$ cat src/rtl/ntsc_composite_enc_pkg.sv
// Shared levels, sine table and stage types for the NTSC encoders.
package ntsc_composite_enc_pkg;

  localparam int PH_W = 3;

  localparam logic [7:0] LVL_SYNC  = 8'd0;
  localparam logic [7:0] LVL_BLANK = 8'd60;
  localparam logic [7:0] Y_GAIN    = 8'd140;
  localparam logic [7:0] LVL_WHITE = 8'(int'(LVL_BLANK) + ((255 * int'(Y_GAIN)) >> 8));
  localparam logic [7:0] BURST_AMP = 8'd20;
  localparam logic [7:0] CLIP_LO   = 8'd16;

  // Eight-point sine, 45 degree steps, peak 64.
  function automatic logic signed [7:0] sine_lut(input logic [PH_W-1:0] ph);
    logic signed [7:0] s;
    case (ph)
      3'd0:    s = 8'sd0;
      3'd1:    s = 8'sd45;
      3'd2:    s = 8'sd64;
      3'd3:    s = 8'sd45;
      3'd4:    s = 8'sd0;
      3'd5:    s = -8'sd45;
      3'd6:    s = -8'sd64;
      default: s = -8'sd45;
    endcase
    return s;
  endfunction

  typedef struct packed {
    logic              xsync;
    logic              xblk;
    logic              burst;
    logic              kill;
    logic signed [7:0] sin;
    logic signed [7:0] cos;
    logic [15:0]       yl;
    logic signed [7:0] u;
    logic signed [7:0] v;
  } stage1_t;

  // Cleared stage 1 reads as "not sync, blanking, no burst".
  localparam stage1_t STAGE1_CLR = '{
    xsync: 1'b1, xblk: 1'b0, burst: 1'b0, kill: 1'b0,
    sin: 8'sd0, cos: 8'sd0, yl: 16'd0, u: 8'sd0, v: 8'sd0
  };

  typedef enum logic [1:0] {
    SEL_SYNC,
    SEL_BURST,
    SEL_BLANK,
    SEL_ACTIVE
  } dac_sel_e;

endpackage

$ cat src/rtl/ntsc_composite_enc_qam_mod.sv
// Subcarrier lookup and quadrature chroma modulation.
// Lookup runs on the live phase (feeds stage 1); the multiply runs on the
// registered sin/cos/U/V coming out of stage 1.
module ntsc_qam_mod
  import ntsc_composite_enc_pkg::*;
(
  input  logic [PH_W-1:0]   ph_i,
  output logic signed [7:0] sin_o,
  output logic signed [7:0] cos_o,
  input  logic signed [7:0] sin_i,
  input  logic signed [7:0] cos_i,
  input  logic signed [7:0] u_i,
  input  logic signed [7:0] v_i,
  input  logic              kill_i,
  output logic signed [10:0] chroma_o
);

  logic [PH_W-1:0]    ph_cos;
  logic signed [15:0] prod_u;
  logic signed [15:0] prod_v;
  logic signed [16:0] sum;

  // Table lookup, signed products, arithmetic shift back to DAC scale.
  always_comb begin
    ph_cos   = ph_i + PH_W'(2);
    sin_o    = sine_lut(ph_i);
    cos_o    = sine_lut(ph_cos);
    prod_u   = 16'(u_i) * 16'(sin_i);
    prod_v   = 16'(v_i) * 16'(cos_i);
    sum      = $signed({prod_u[15], prod_u}) + $signed({prod_v[15], prod_v});
    chroma_o = kill_i ? '0 : 11'(sum >>> 7);
  end

endmodule

$ cat src/rtl/ntsc_composite_enc.sv
// Composite encoder: two pixel-enable pipeline producing one DAC code per pixel.
module ntsc_composite_enc
  import ntsc_composite_enc_pkg::*;
#(
  parameter logic [7:0] C_SYNC_LVL  = LVL_SYNC,
  parameter logic [7:0] C_BLANK_LVL = LVL_BLANK,
  parameter logic [7:0] C_Y_GAIN    = Y_GAIN,
  parameter logic [7:0] C_BURST_AMP = BURST_AMP,
  parameter logic [7:0] C_CLIP_LO   = CLIP_LO
) (
  input  logic            CK_i,
  input  logic            XARST_i,
  input  logic            RST_i,
  input  logic            PX_CK_EE_i,
  input  logic            XSYNC_i,
  input  logic            XBLK_i,
  input  logic            CBURST_NOW_i,
  input  logic [PH_W-1:0] CPHs_i,
  input  logic            COLOR_KILL_i,
  input  logic [7:0]      Y_i,
  input  logic [7:0]      U_i,
  input  logic [7:0]      V_i,
  output logic [7:0]      DAC_o
);

  stage1_t            s1_d, s1_q;
  logic [7:0]         dac_d, dac_q;
  logic signed [7:0]  sin_lk, cos_lk;
  logic signed [10:0] chroma;
  logic [15:0]        y_prod;
  logic signed [15:0] burst_prod;
  logic [7:0]         burst_code;
  logic signed [10:0] yl_s;
  logic signed [10:0] act;
  logic signed [10:0] lo_s;
  logic [7:0]         act_code;
  dac_sel_e           sel;

  ntsc_qam_mod u_qam (
    .ph_i     (CPHs_i),
    .sin_o    (sin_lk),
    .cos_o    (cos_lk),
    .sin_i    (s1_q.sin),
    .cos_i    (s1_q.cos),
    .u_i      (s1_q.u),
    .v_i      (s1_q.v),
    .kill_i   (s1_q.kill),
    .chroma_o (chroma)
  );

  // Stage 1 next state: capture flags, trig values, scaled luma and U/V.
  always_comb begin
    y_prod = {8'd0, Y_i} * {8'd0, C_Y_GAIN};
    s1_d   = s1_q;
    if (PX_CK_EE_i) begin
      if (RST_i) begin
        s1_d = STAGE1_CLR;
      end else begin
        s1_d.xsync = XSYNC_i;
        s1_d.xblk  = XBLK_i;
        s1_d.burst = CBURST_NOW_i;
        s1_d.kill  = COLOR_KILL_i;
        s1_d.sin   = sin_lk;
        s1_d.cos   = cos_lk;
        s1_d.yl    = {8'd0, C_BLANK_LVL} + 16'(y_prod >> 8);
        s1_d.u     = $signed(U_i);
        s1_d.v     = $signed(V_i);
      end
    end
  end

  // Stage 1 register.
  always_ff @(posedge CK_i or negedge XARST_i) begin
    if (!XARST_i) s1_q <= STAGE1_CLR;
    else          s1_q <= s1_d;
  end

  // Stage 2 next state: level select with sync > burst > blank > active.
  always_comb begin
    burst_prod = 16'($signed(s1_q.sin)) * $signed(16'(C_BURST_AMP));
    burst_code = C_BLANK_LVL - 8'(burst_prod >>> 6);
    yl_s       = $signed(11'(s1_q.yl));
    act        = yl_s + chroma;
    lo_s       = $signed({3'b000, C_CLIP_LO});
    if (act < lo_s)              act_code = C_CLIP_LO;
    else if (act > 11'sd255)     act_code = 8'd255;
    else                         act_code = 8'(act);

    if (!s1_q.xsync)     sel = SEL_SYNC;
    else if (s1_q.burst) sel = SEL_BURST;
    else if (!s1_q.xblk) sel = SEL_BLANK;
    else                 sel = SEL_ACTIVE;

    dac_d = dac_q;
    if (PX_CK_EE_i) begin
      if (RST_i) begin
        dac_d = C_BLANK_LVL;
      end else begin
        case (sel)
          SEL_SYNC:   dac_d = C_SYNC_LVL;
          SEL_BURST:  dac_d = s1_q.kill ? C_BLANK_LVL : burst_code;
          SEL_BLANK:  dac_d = C_BLANK_LVL;
          SEL_ACTIVE: dac_d = act_code;
          default:    dac_d = C_BLANK_LVL;
        endcase
      end
    end
  end

  // Stage 2 register, resets to blank level.
  always_ff @(posedge CK_i or negedge XARST_i) begin
    if (!XARST_i) dac_q <= C_BLANK_LVL;
    else          dac_q <= dac_d;
  end

  assign DAC_o = dac_q;

endmodule
$ cat config.mk
export PLATFORM = asap7
export DESIGN_NAME = ntsc_composite_enc
export DESIGN_NICKNAME = d
export VERILOG_FILES = /design/src/rtl/ntsc_composite_enc_pkg.sv /design/src/rtl/ntsc_composite_enc_qam_mod.sv /design/src/rtl/ntsc_composite_enc.sv
export SDC_FILE = /design/constraint.sdc
export NUM_CORES = 1
export LEC_CHECK = 0
export BUFFER_PORTS_ARGS = -buffer_cell BUFx2_ASAP7_75t_R
export CORE_MARGIN = 1
export CORE_UTILIZATION = 27
export CORNER = WC
export DETAILED_ROUTE_END_ITERATION = 16
export GPL_TIMING_DRIVEN = 0
export PLACE_DENSITY_LB_ADDON = 0.12
export SETUP_SLACK_MARGIN = 5.0
export SYNTH_ARGS = -nofsm -noshare
export SYNTH_HDL_FRONTEND = slang
export SYNTH_SLANG_ARGS = --single-unit
$ cat constraint.sdc
# times in ps, capacitances in fF
create_clock -name CK_i -period 3050 [get_ports CK_i]
set_input_delay 457.5 -clock CK_i [delete_from_list [all_inputs] [get_ports CK_i]]
set_output_delay 457.5 -clock CK_i [all_outputs]
set_load 1 [all_outputs]
==> results of run 1 <==
-- logic make-up after synthesis --
logic type,synth area share
fa+ha+maj,0.204
simple gates,0.212
other cells,0.000349
flops,0.136
buf+inv,0.121
compound gates,0.184
xor+xnor,0.143
-- worst register-to-register path: cells and delay by family (launching register included) --
kind | cells | stage delay, ps
flip-flops | 1 | 113
buffers and inverters | 8 | 333
AND/OR/NAND/NOR | 8 | 363
XOR/XNOR | 2 | 113
AO/OA/AOI/OAI | 7 | 289
adder cells (fa/ha/maj) | 9 | 696
-- synthesized netlist by cell type, types with 7 or more instances --
cell type | n | share of area
AND2x2 | 54 | 0.038
AND3x1 | 41 | 0.029
AND4x1 | 12 | 0.0098
AO21x1 | 68 | 0.047
AO221x1 | 9 | 0.010
AO22x1 | 10 | 0.010
AO32x1 | 10 | 0.0093
AOI21x1 | 10 | 0.0093
BUFx2 | 57 | 0.033
DFFASRHQNx1 | 45 | 0.14
FAx1 | 110 | 0.18
INVx1 | 241 | 0.084
MAJx2 | 24 | 0.025
NAND2x1 | 37 | 0.026
NOR2x1 | 68 | 0.047
OA211x2 | 9 | 0.0084
OA21x2 | 30 | 0.024
OAI21x1 | 15 | 0.014
OAI22x1 | 7 | 0.0081
OR2x2 | 34 | 0.024
OR3x1 | 29 | 0.020
OR4x1 | 7 | 0.0057
XNOR2x2 | 84 | 0.11
XOR2x2 | 26 | 0.033
-- layout make-up --
cell class	count	area [um2]	share of cell area
multi-input combinational	735	93.2	0.684
sequential	45	17.1	0.125
inverter	241	10.5	0.0774
clock inverter	1	0.0729	0.000535
tie	45	1.97	0.0144
tap	158	4.61	0.0338
buffer	61	4.59	0.0337
clock buffer	6	1.08	0.00792
timing repair buffer	40	3.18	0.0233
-- registers in the layout, indices dropped and copies added (netlist names) --
signal  count
DAC_o       8
s1_q       37
-- metrics by stage --
stage,instances,worst slack [ps],util,hold slack (ps)
2_1_floorplan,1127,1379,-,92.5
3_3_place_gp,1324,1127,0.294,96.0
3_5_place_dp,1325,1130,0.295,96.9
4_1_cts,1332,1122,0.297,96.9
5_1_grt,1332,1025,0.297,98.8
6_report,1332,1135,0.297,95.8
-- cells in the final DEF, fill, tap and decap left out, types with 2 or more instances in the layout --
| master | synthesis | final |
|---|---|---|
| NOR2x1 | 68 | 68 |
| OA21x2 | 30 | 30 |
| DFFASRHQNx1 | 45 | 45 |
| AND3x1 | 41 | 41 |
| AND2x2 | 54 | 54 |
| XOR2x2 | 26 | 26 |
| BUFx3 | 2 | 3 |
| AO32x1 | 10 | 10 |
| NAND3x1 | 3 | 3 |
| AND5x1 | 3 | 3 |
| NAND2x1 | 37 | 37 |
| XNOR2x1 | 2 | 2 |
| AO31x2 | 5 | 5 |
| OA31x2 | 6 | 6 |
| OR4x1 | 7 | 7 |
| AO211x2 | 2 | 2 |
| MAJx2 | 24 | 24 |
| OA211x2 | 9 | 9 |
| FAx1 | 110 | 110 |
| AO221x1 | 9 | 9 |
| AND4x1 | 12 | 12 |
| BUFx8 | 0 | 5 |
| BUFx2 | 57 | 95 |
| OR2x2 | 34 | 34 |
| OAI21x1 | 15 | 15 |
| INVx1 | 241 | 241 |
| OR5x1 | 4 | 4 |
| AOI21x1 | 10 | 10 |
| OAI22x1 | 7 | 7 |
| XNOR2x2 | 84 | 84 |
| AO21x1 | 68 | 68 |
| OA22x2 | 4 | 4 |
| AO22x1 | 10 | 10 |
| OR3x1 | 29 | 29 |
| AOI221x1 | 2 | 2 |
| TIEHIx1 | 1 | 45 |
| AOI211x1 | 2 | 2 |
-- per-layer routing --
metal,up-vias,track usage,routed length (um),share of wire
M1,3313,-,-,-
M6,0,0,0,0
M5,0,0.00927,37,0.011
M7,-,0,0,0
M4,29,0.00915,143,0.044
M2,5509,0.193,1560,0.47
M3,316,0.137,1550,0.47
-- worst paths after layout --
path	endpoint	slack [ps]	depth (start not counted)
max	DAC_o[3]	1135	34
min	s1_q[17]	96	1
min reg2reg	s1_q[17]	96	1
min in group asynchronous	s1_q[0]	394	1
max in group asynchronous	DAC_o[4]	2529	2
max reg2reg	DAC_o[3]	1135	34
-- power by group through the flow --
stage	Clock, mW	Sequential, mW	Combinational, mW
after floorplan	0	0.0136	0.0786
after global placement	0	0.0140	0.0909
after detailed placement	0	0.0140	0.0908
after CTS	0.0110	0.0137	0.0913
after global routing	0.0114	0.0138	0.0958
final	0.0106	0.0137	0.0908
==> flow_metrics.py, run 1 <==
metrics = {
    "outcome": {
        "status": "finished clean",
    },
    "power_and_ir_drop": {
        "p_sw_frac": 0.474,
        "finalPower_uw": 115,
        "p_comb_frac": 0.789,
        "p_leak_nw": 1500,
        "seq_power_share": 0.119,
        "vdd.ir_drop.worst_mv": 0.261,
        "internal-power_uw": 59.0,
        "p_sw_uw": 54.5,
        "powerDensity_nw_per_um2": 845,
        "clock_power_share": 0.092,
    },
    "sta": {
        "maxSlewHeadroom": 0.336,
        "layout_min_cycle_time_ps": 1915,
        "period_share": 0.628,
        "tightest_slew_ps": 213,
        "hold_viol": 0,
        "setup_tns_ps": 0,
        "grt_setup_unrepaired": "false",
        "setup_viol": 0,
        "final_max_slew_viol_count": 0,
        "fmax_mhz": 522,
        "finalClockSkew_ps": 5.31,
    },
    "synthesis": {
        "syn_inst": 1083,
        "syn_area_um2": 125,
        "synth_top_flop_cell": "DFFASRHQNx1",
        "yosys_warnings": 1,
        "syn_area_per_cell_um2": 0.116,
        "synth.distinct_cells": 46,
        "ys_seq_elements": 45,
        "ys_seq_area_frac": 0.136,
        "synthArstFlopShare": 1.00,
    },
    "cells_and_area": {
        "drive_above_1_share": 0.334,
        "num_antenna_cells": 0,
        "stdcell_area_um2": 136,
        "syn_to_final_growth_pct": 8.66,
        "final_net_count": 1319,
        "nFillCells": 2333,
    },
    "placement": {
        "dp_hpwl_um": 2740,
        "placed_cell_area_um2": 135,
        "io_buffers": 39,
        "gp_congestion": 0.570,
    },
    "clock_network": {
        "cts-htree-levels": 2,
        "hold_buffers": 0,
        "root_buffer": "BUFx8",
        "cts_tree": "built",
        "cts_resized": 0,
        "path_clk_slew_ps": 28,
        "clkLatencyLatePin_ps": 73,
        "cts.sink_count": 45,
        "post-cts-setup-buffers": 0,
        "clk_path_buf_depth": 2,
        "numCtsBuffers": 5,
    },
    "route": {
        "routed_via_density": 6.88,
        "ant_nets": 0,
        "avgRoutedWirePerCell_um": 2.47,
        "first_pass_iters": 4,
        "drt-initial-drc-count": 297,
        "vias": 9167,
        "drt-total-wl_um": 3290,
        "drc": 0,
    },
    "floorplanning": {
        "fp.dieH_um": 23.6,
        "die_width_um": 23.6,
        "start_util": 0.274,
        "die_area_um2": 555,
        "core.rowCount": 79,
        "pin_count": 43,
        "fp.coreArea_um2": 458,
    },
    "critical_path": {
        "critPathLaunch": "s1_q[45]",
        "cp_max_fo": 10,
        "cp-end-kind": "flip-flop",
        "cpMostUsedCell": "FAx1",
        "critical_path.max_stage_delay_ps": 120,
        "worstSetupStartpointType": "flip-flop",
        "worstPathArrival_ps": 1981,
        "cpLargestDelayFamily": "adder cells",
        "required_ps": 3115,
        "criticalPathCategory": "flip-flop to flip-flop",
        "critPathBufInv": 8,
        "r2r-start": "s1_q[45]",
        "slowest_stage": "FAx1",
    },
    "global_route": {
        "grt_max_degree": 26,
        "grt-ovfl-total": 0,
        "grt_pass1_wl_um": 4910,
        "grt_pass1_vias": 8388,
        "track_usage": 0.0716,
    },
    "min_path": {
        "hold_path.startpoint": "s1_q[17]",
        "hold_path_class": "flip-flop to flip-flop",
    },
    "run": {
        "max_cap_violations": 0,
    },
}
Note: power is estimated with default switching activity, not from simulation.
==> run 2: changes to the inputs <==
- clock period: 3050 -> 1680 ps (I/O delays scaled with it)
==> run 2 against run 1 <==
The run now ends with setup timing unresolved. Total power increased by 87%. Worst setup slack got worse by 1200 ps. Utilization increased by 0.77 points. Design area increased by 2.6%. Non-clock buffer count increased by 32. Sequential share of layout area decreased by 0.32 points. Critical path type unchanged. Largest cell class unchanged. Largest power group unchanged.
==> flow_metrics.py, run 2 (synthesized netlist as in run 1, its figures left out) <==
metrics = {
    "outcome": {
        "status": "finished, violations left",
        "violations": "setup timing",
    },
    "global_route": {
        "track_usage": 0.0725,
        "grt.m4_usage": 0.00915,
        "grt-ovfl-total": 0,
        "m2_usage": 0.197,
        "grt_max_degree": 26,
        "m3_usage": 0.138,
        "grt_pass1_wl_um": 4970,
        "grt.busiest_layer": "M2",
        "grt_pass1_vias": 8526,
    },
    "cells_and_area": {
        "stdcell_area_um2": 140,
        "syn_to_final_growth_pct": 11.5,
        "regMostFlops": "s1_q",
        "num_antenna_cells": 0,
        "final_net_count": 1351,
        "drive_above_1_share": 0.356,
        "mostFrequentLayoutCells": "INVx1 (238), FAx1 (110), BUFx2 (109)",
        "largest_reg_flops": 37,
        "fin_util": 0.305,
        "final_cells": 1364,
        "nFillCells": 2354,
        "final_common_cell": "INVx1",
    },
    "min_path": {
        "hold_depth": 1,
        "hold_path_class": "flip-flop to flip-flop",
    },
    "critical_path": {
        "required_ps": 1745,
        "cpMostUsedCell": "FAx1",
        "cp-end-kind": "flip-flop",
        "reg2regPathDepth": 34,
        "worstPathArrival_ps": 1823,
        "cp_max_fo": 9,
        "criticalPathCategory": "flip-flop to flip-flop",
        "critical_path.max_stage_delay_ps": 119,
        "worstSetupStartpointType": "flip-flop",
        "slowest_stage": "FAx1",
    },
    "clock_network": {
        "cts-htree-levels": 2,
        "path_clk_slew_ps": 27,
        "cts_tree": "built",
        "hold_buffers": 0,
        "clk_path_buf_depth": 2,
        "clkLatencyLatePin_ps": 73,
        "cts.sink_count": 45,
        "root_buffer": "BUFx8",
        "numCtsBuffers": 5,
    },
    "placement": {
        "pre_cts_slack_ps": -240,
        "dp_hpwl_um": 2740,
        "gp_congestion": 0.570,
        "io_buffers": 39,
        "place_inst": 1325,
        "placed_cell_area_um2": 135,
    },
    "route": {
        "ant_nets": 0,
        "routed_via_density": 6.82,
        "vias": 9296,
        "avgRoutedWirePerCell_um": 2.44,
        "drt-total-wl_um": 3330,
        "first_pass_iters": 3,
        "drt-initial-drc-count": 272,
        "drc": 0,
    },
    "sta": {
        "hold_viol": 0,
        "maxSlewHeadroom": 0.337,
        "finalClockSkew_ps": 5.28,
        "layout_min_cycle_time_ps": 1758,
        "tightest_slew_ps": 212,
        "hold_ws_ps": 95.8,
        "final_max_slew_viol_count": 0,
        "setup_viol": 8,
        "period_share": 1.05,
        "fmax_mhz": 569,
        "grt_setup_unrepaired": "true",
        "fin_ws_ps": -77.8,
        "setup_tns_ps": -541,
    },
    "floorplanning": {
        "die_width_um": 23.6,
        "fp.coreArea_um2": 458,
        "pin_count": 43,
        "fp.dieH_um": 23.6,
        "core.rowCount": 79,
        "die_area_um2": 555,
        "start_util": 0.274,
    },
    "power_and_ir_drop": {
        "powerDensity_nw_per_um2": 1540,
        "vdd.ir_drop.worst_mv": 0.480,
        "finalPower_uw": 216,
        "p_leak_nw": 1580,
    },
    "run": {
        "max_cap_violations": 0,
    },
}
==> run 2: cell count changes in the layout (fill, tap and decap cells not counted), moves of 2 or more <==
cell / change
BUFx2: +14
BUFx4f: +2
BUFx6f: +6
INVx2: +3
BUFx12f: +2
BUFx3: +8
INVx1: -3
==> run 2: final timing paths <==
kind,startpoint,endpoint,slack [ps]
min reg2reg,s1_q[17],s1_q[17],96
min,s1_q[17],s1_q[17],96
max reg2reg,s1_q[11],DAC_o[2],-78
max,s1_q[11],DAC_o[2],-78
min in group asynchronous,XARST_i,s1_q[0],189
max in group asynchronous,XARST_i,DAC_o[3],1366
==> run 2: layout make-up <==
type,count,area [um2],share of cell area
multi-input cells,735,93.3,0.667
flip-flops and latches,45,17.1,0.122
inverters,241,10.6,0.0757
repair buffers,74,5.80,0.0415
plain buffers,59,5.32,0.0381
well taps,158,4.61,0.0330
tie cells,45,1.97,0.0141
clock buffers,6,1.08,0.00772
clock inverters,1,0.0729,0.000521
==> run 2: report_power, final <==
| group | switching (mW) | internal (mW) |
|---|---|---|
| logic | 0.0893 | 0.0809 |
| clock network | 0.00916 | 0.0101 |
| registers | 0.00253 | 0.0221 |
| total | 0.101 | 0.113 |
==> run 2: timing repair <==
action                                  4_1_cts  5_1_grt
endpoints found under the setup margin        8        8
cloned                                        0        0
setup buffers                                29        5
resized for setup                            33        3
pin swaps                                    29       27
==> run 2: per-layer routing <==
layer / wire, um / up-vias
M1: - / 3376
M2: 1570 / 5561
M3: 1560 / 334
M4: 162 / 25
M5: 36 / 0
M6: 0 / 0
M7: 0 / -
==> run 2: critical path: cells and delay by family, from the launching register on <==
family          cells  cell delay [ps]
fa+ha+maj           9              674
simple gates        8              328
buf+inv             7              228
compound gates      7              253
flops               1               87
xor+xnor            3              172
==> run 3: changes to the inputs <==
- REMOVE_ABC_BUFFERS: not set -> 1
- SKIP_LAST_GASP: not set -> 1
==> run 3 against run 2 <==
The flow still finishes with violations (setup timing). Die area is the same. First-iteration DRC count fell by 13%. Routed wire length is 5.9% lower. Worst setup slack improved by 43 ps. Sequential power is 7% higher. Utilization is 0.38 points lower. Fmax rose by 2.5%. Sequential share of layout area is 0.15 points higher. Critical path depth shrank 6.
==> flow_metrics.py, run 3 (synthesized netlist as in run 1, its figures left out) <==
metrics = {
    "global_route": {
        "grt_pass1_wl_um": 4800,
        "grt_max_degree": 35,
        "grt.busiest_layer": "M2",
        "grt-ovfl-total": 0,
        "m3_usage": 0.134,
        "track_usage": 0.0696,
        "grt_pass1_vias": 8411,
        "m2_usage": 0.182,
        "grt.m4_usage": 0.0120,
    },
    "floorplanning": {
        "start_util": 0.274,
        "die_area_um2": 555,
        "fp.dieH_um": 23.6,
        "core.rowCount": 79,
        "fp.coreArea_um2": 458,
        "pin_count": 43,
        "die_width_um": 23.6,
    },
    "sta": {
        "maxSlewHeadroom": 0.106,
        "setup_viol": 6,
        "final_max_slew_viol_count": 0,
        "fmax_mhz": 583,
        "hold_viol": 0,
        "tightest_slew_ps": 286,
        "fin_ws_ps": -35.2,
        "period_share": 1.02,
        "setup_tns_ps": -163,
        "finalClockSkew_ps": 5.26,
        "grt_setup_unrepaired": "true",
        "layout_min_cycle_time_ps": 1715,
    },
    "placement": {
        "io_buffers": 42,
        "place_inst": 1275,
        "pre_cts_slack_ps": -267,
        "gp_congestion": 0.563,
        "dp_hpwl_um": 2450,
    },
    "route": {
        "avgRoutedWirePerCell_um": 2.34,
        "first_pass_iters": 2,
        "drt-initial-drc-count": 238,
        "routed_via_density": 6.76,
        "drt-total-wl_um": 3130,
        "vias": 9025,
        "drc": 0,
        "ant_nets": 0,
    },
    "critical_path": {
        "slowest_stage": "FAx1",
        "cp_max_fo": 10,
        "critPathBufInv": 6,
        "criticalPathCategory": "flip-flop to flip-flop",
        "cpLargestDelayFamily": "adder cells",
        "critical_path.max_stage_delay_ps": 178,
        "worstSetupStartpointType": "flip-flop",
        "required_ps": 1746,
        "worstPathArrival_ps": 1781,
        "cp-end-kind": "flip-flop",
    },
    "cells_and_area": {
        "fin_util": 0.301,
        "syn_to_final_growth_pct": 10.1,
        "final_net_count": 1322,
        "final_common_cell": "INVx1",
        "regMostFlops": "s1_q",
        "largest_reg_flops": 37,
        "mostFrequentLayoutCells": "INVx1 (236), FAx1 (110), XNOR2x2 (84)",
        "final_cells": 1336,
        "multiInputGateArea_um2": 93.4,
        "num_antenna_cells": 0,
        "drive_above_1_share": 0.344,
        "nFillCells": 2306,
        "final-seq-area_um2": 17.1,
    },
    "power_and_ir_drop": {
        "p_leak_nw": 1550,
        "finalPower_uw": 213,
        "vdd.ir_drop.worst_mv": 0.590,
        "powerDensity_nw_per_um2": 1540,
    },
    "run": {
        "max_cap_violations": 0,
    },
    "clock_network": {
        "clkLatencyLatePin_ps": 75,
        "numCtsBuffers": 5,
        "clk_path_buf_depth": 2,
        "root_buffer": "BUFx8",
        "path_clk_slew_ps": 29,
        "cts-htree-levels": 2,
        "cts.sink_count": 45,
        "cts_tree": "built",
    },
    "outcome": {
        "status": "finished, violations left",
        "violations": "setup timing",
    },
    "min_path": {
        "hold_path_class": "flip-flop to flip-flop",
    },
}
-- run 3: cell type report --
cell class,instances,area share
sequential,45,0.124
tie,45,0.0143
multi-input combinational,735,0.677
inverter,241,0.0770
clock buffer,8,0.00792
timing repair buffer,104,0.0673
tap,158,0.0334
-- run 3: worst register-to-register path: cells and delay by family, from the launching register on --
kind | cells | stage delay (ps)
xor gates and xnor gates | 4 | 290
and+or+nand+nor | 8 | 403
buffers and inverters | 6 | 173
AOI/OAI and AO/OA | 4 | 194
DFF | 1 | 153
adders and majority gates | 6 | 496
-- run 3: layer usage --
metal | up-vias | part of all wire | routed length, um
M6 | 0 | 0 | 0
M7 | - | 0 | 0
M1 | 3319 | - | -
M4 | 27 | 0.042 | 131
M5 | 0 | 0.015 | 47
M2 | 5393 | 0.46 | 1450
M3 | 286 | 0.48 | 1500
-- run 3: worst paths after layout --
check / from / end / slack [ps] / cells past startpoint
setup reg to reg: s1_q[7] / DAC_o[5] / -35 / 28
max in group asynchronous: XARST_i / s1_q[51] / 1376 / 2
hold reg to reg: s1_q[17] / s1_q[17] / 98 / 1
setup / recovery: s1_q[7] / DAC_o[5] / -35 / 28
hold / removal: s1_q[17] / s1_q[17] / 98 / 1
min in group asynchronous: XARST_i / s1_q[18] / 188 / 1
-- run 3: repair_timing --
item | in CTS | in global routing
setup buffers | 49 | 3
endpoints found under the setup margin | 8 | 8
gates resized for setup | 9 | 3
hold buffers | 0 | 0
pin swaps | 26 | 25
-- run 3: per-stage QoR --
stage,instance area (um2),hold slack [ps]
3_5_place_dp,132,100
2_1_floorplan,123,91.9
6_report,138,97.9
3_3_place_gp,130,98.8
4_1_cts,137,95.7
5_1_grt,138,99.7
-- run 3: power by group --
part / leakage [nW] / total, mW / switching, mW / internal, mW
Sequential: 97.3 / 0.0264 / 0.00421 / 0.0221
Combinational: 1430 / 0.167 / 0.0859 / 0.0801
Clock: 19.3 / 0.0188 / 0.00948 / 0.00930
Total: 1550 / 0.213 / 0.0996 / 0.111
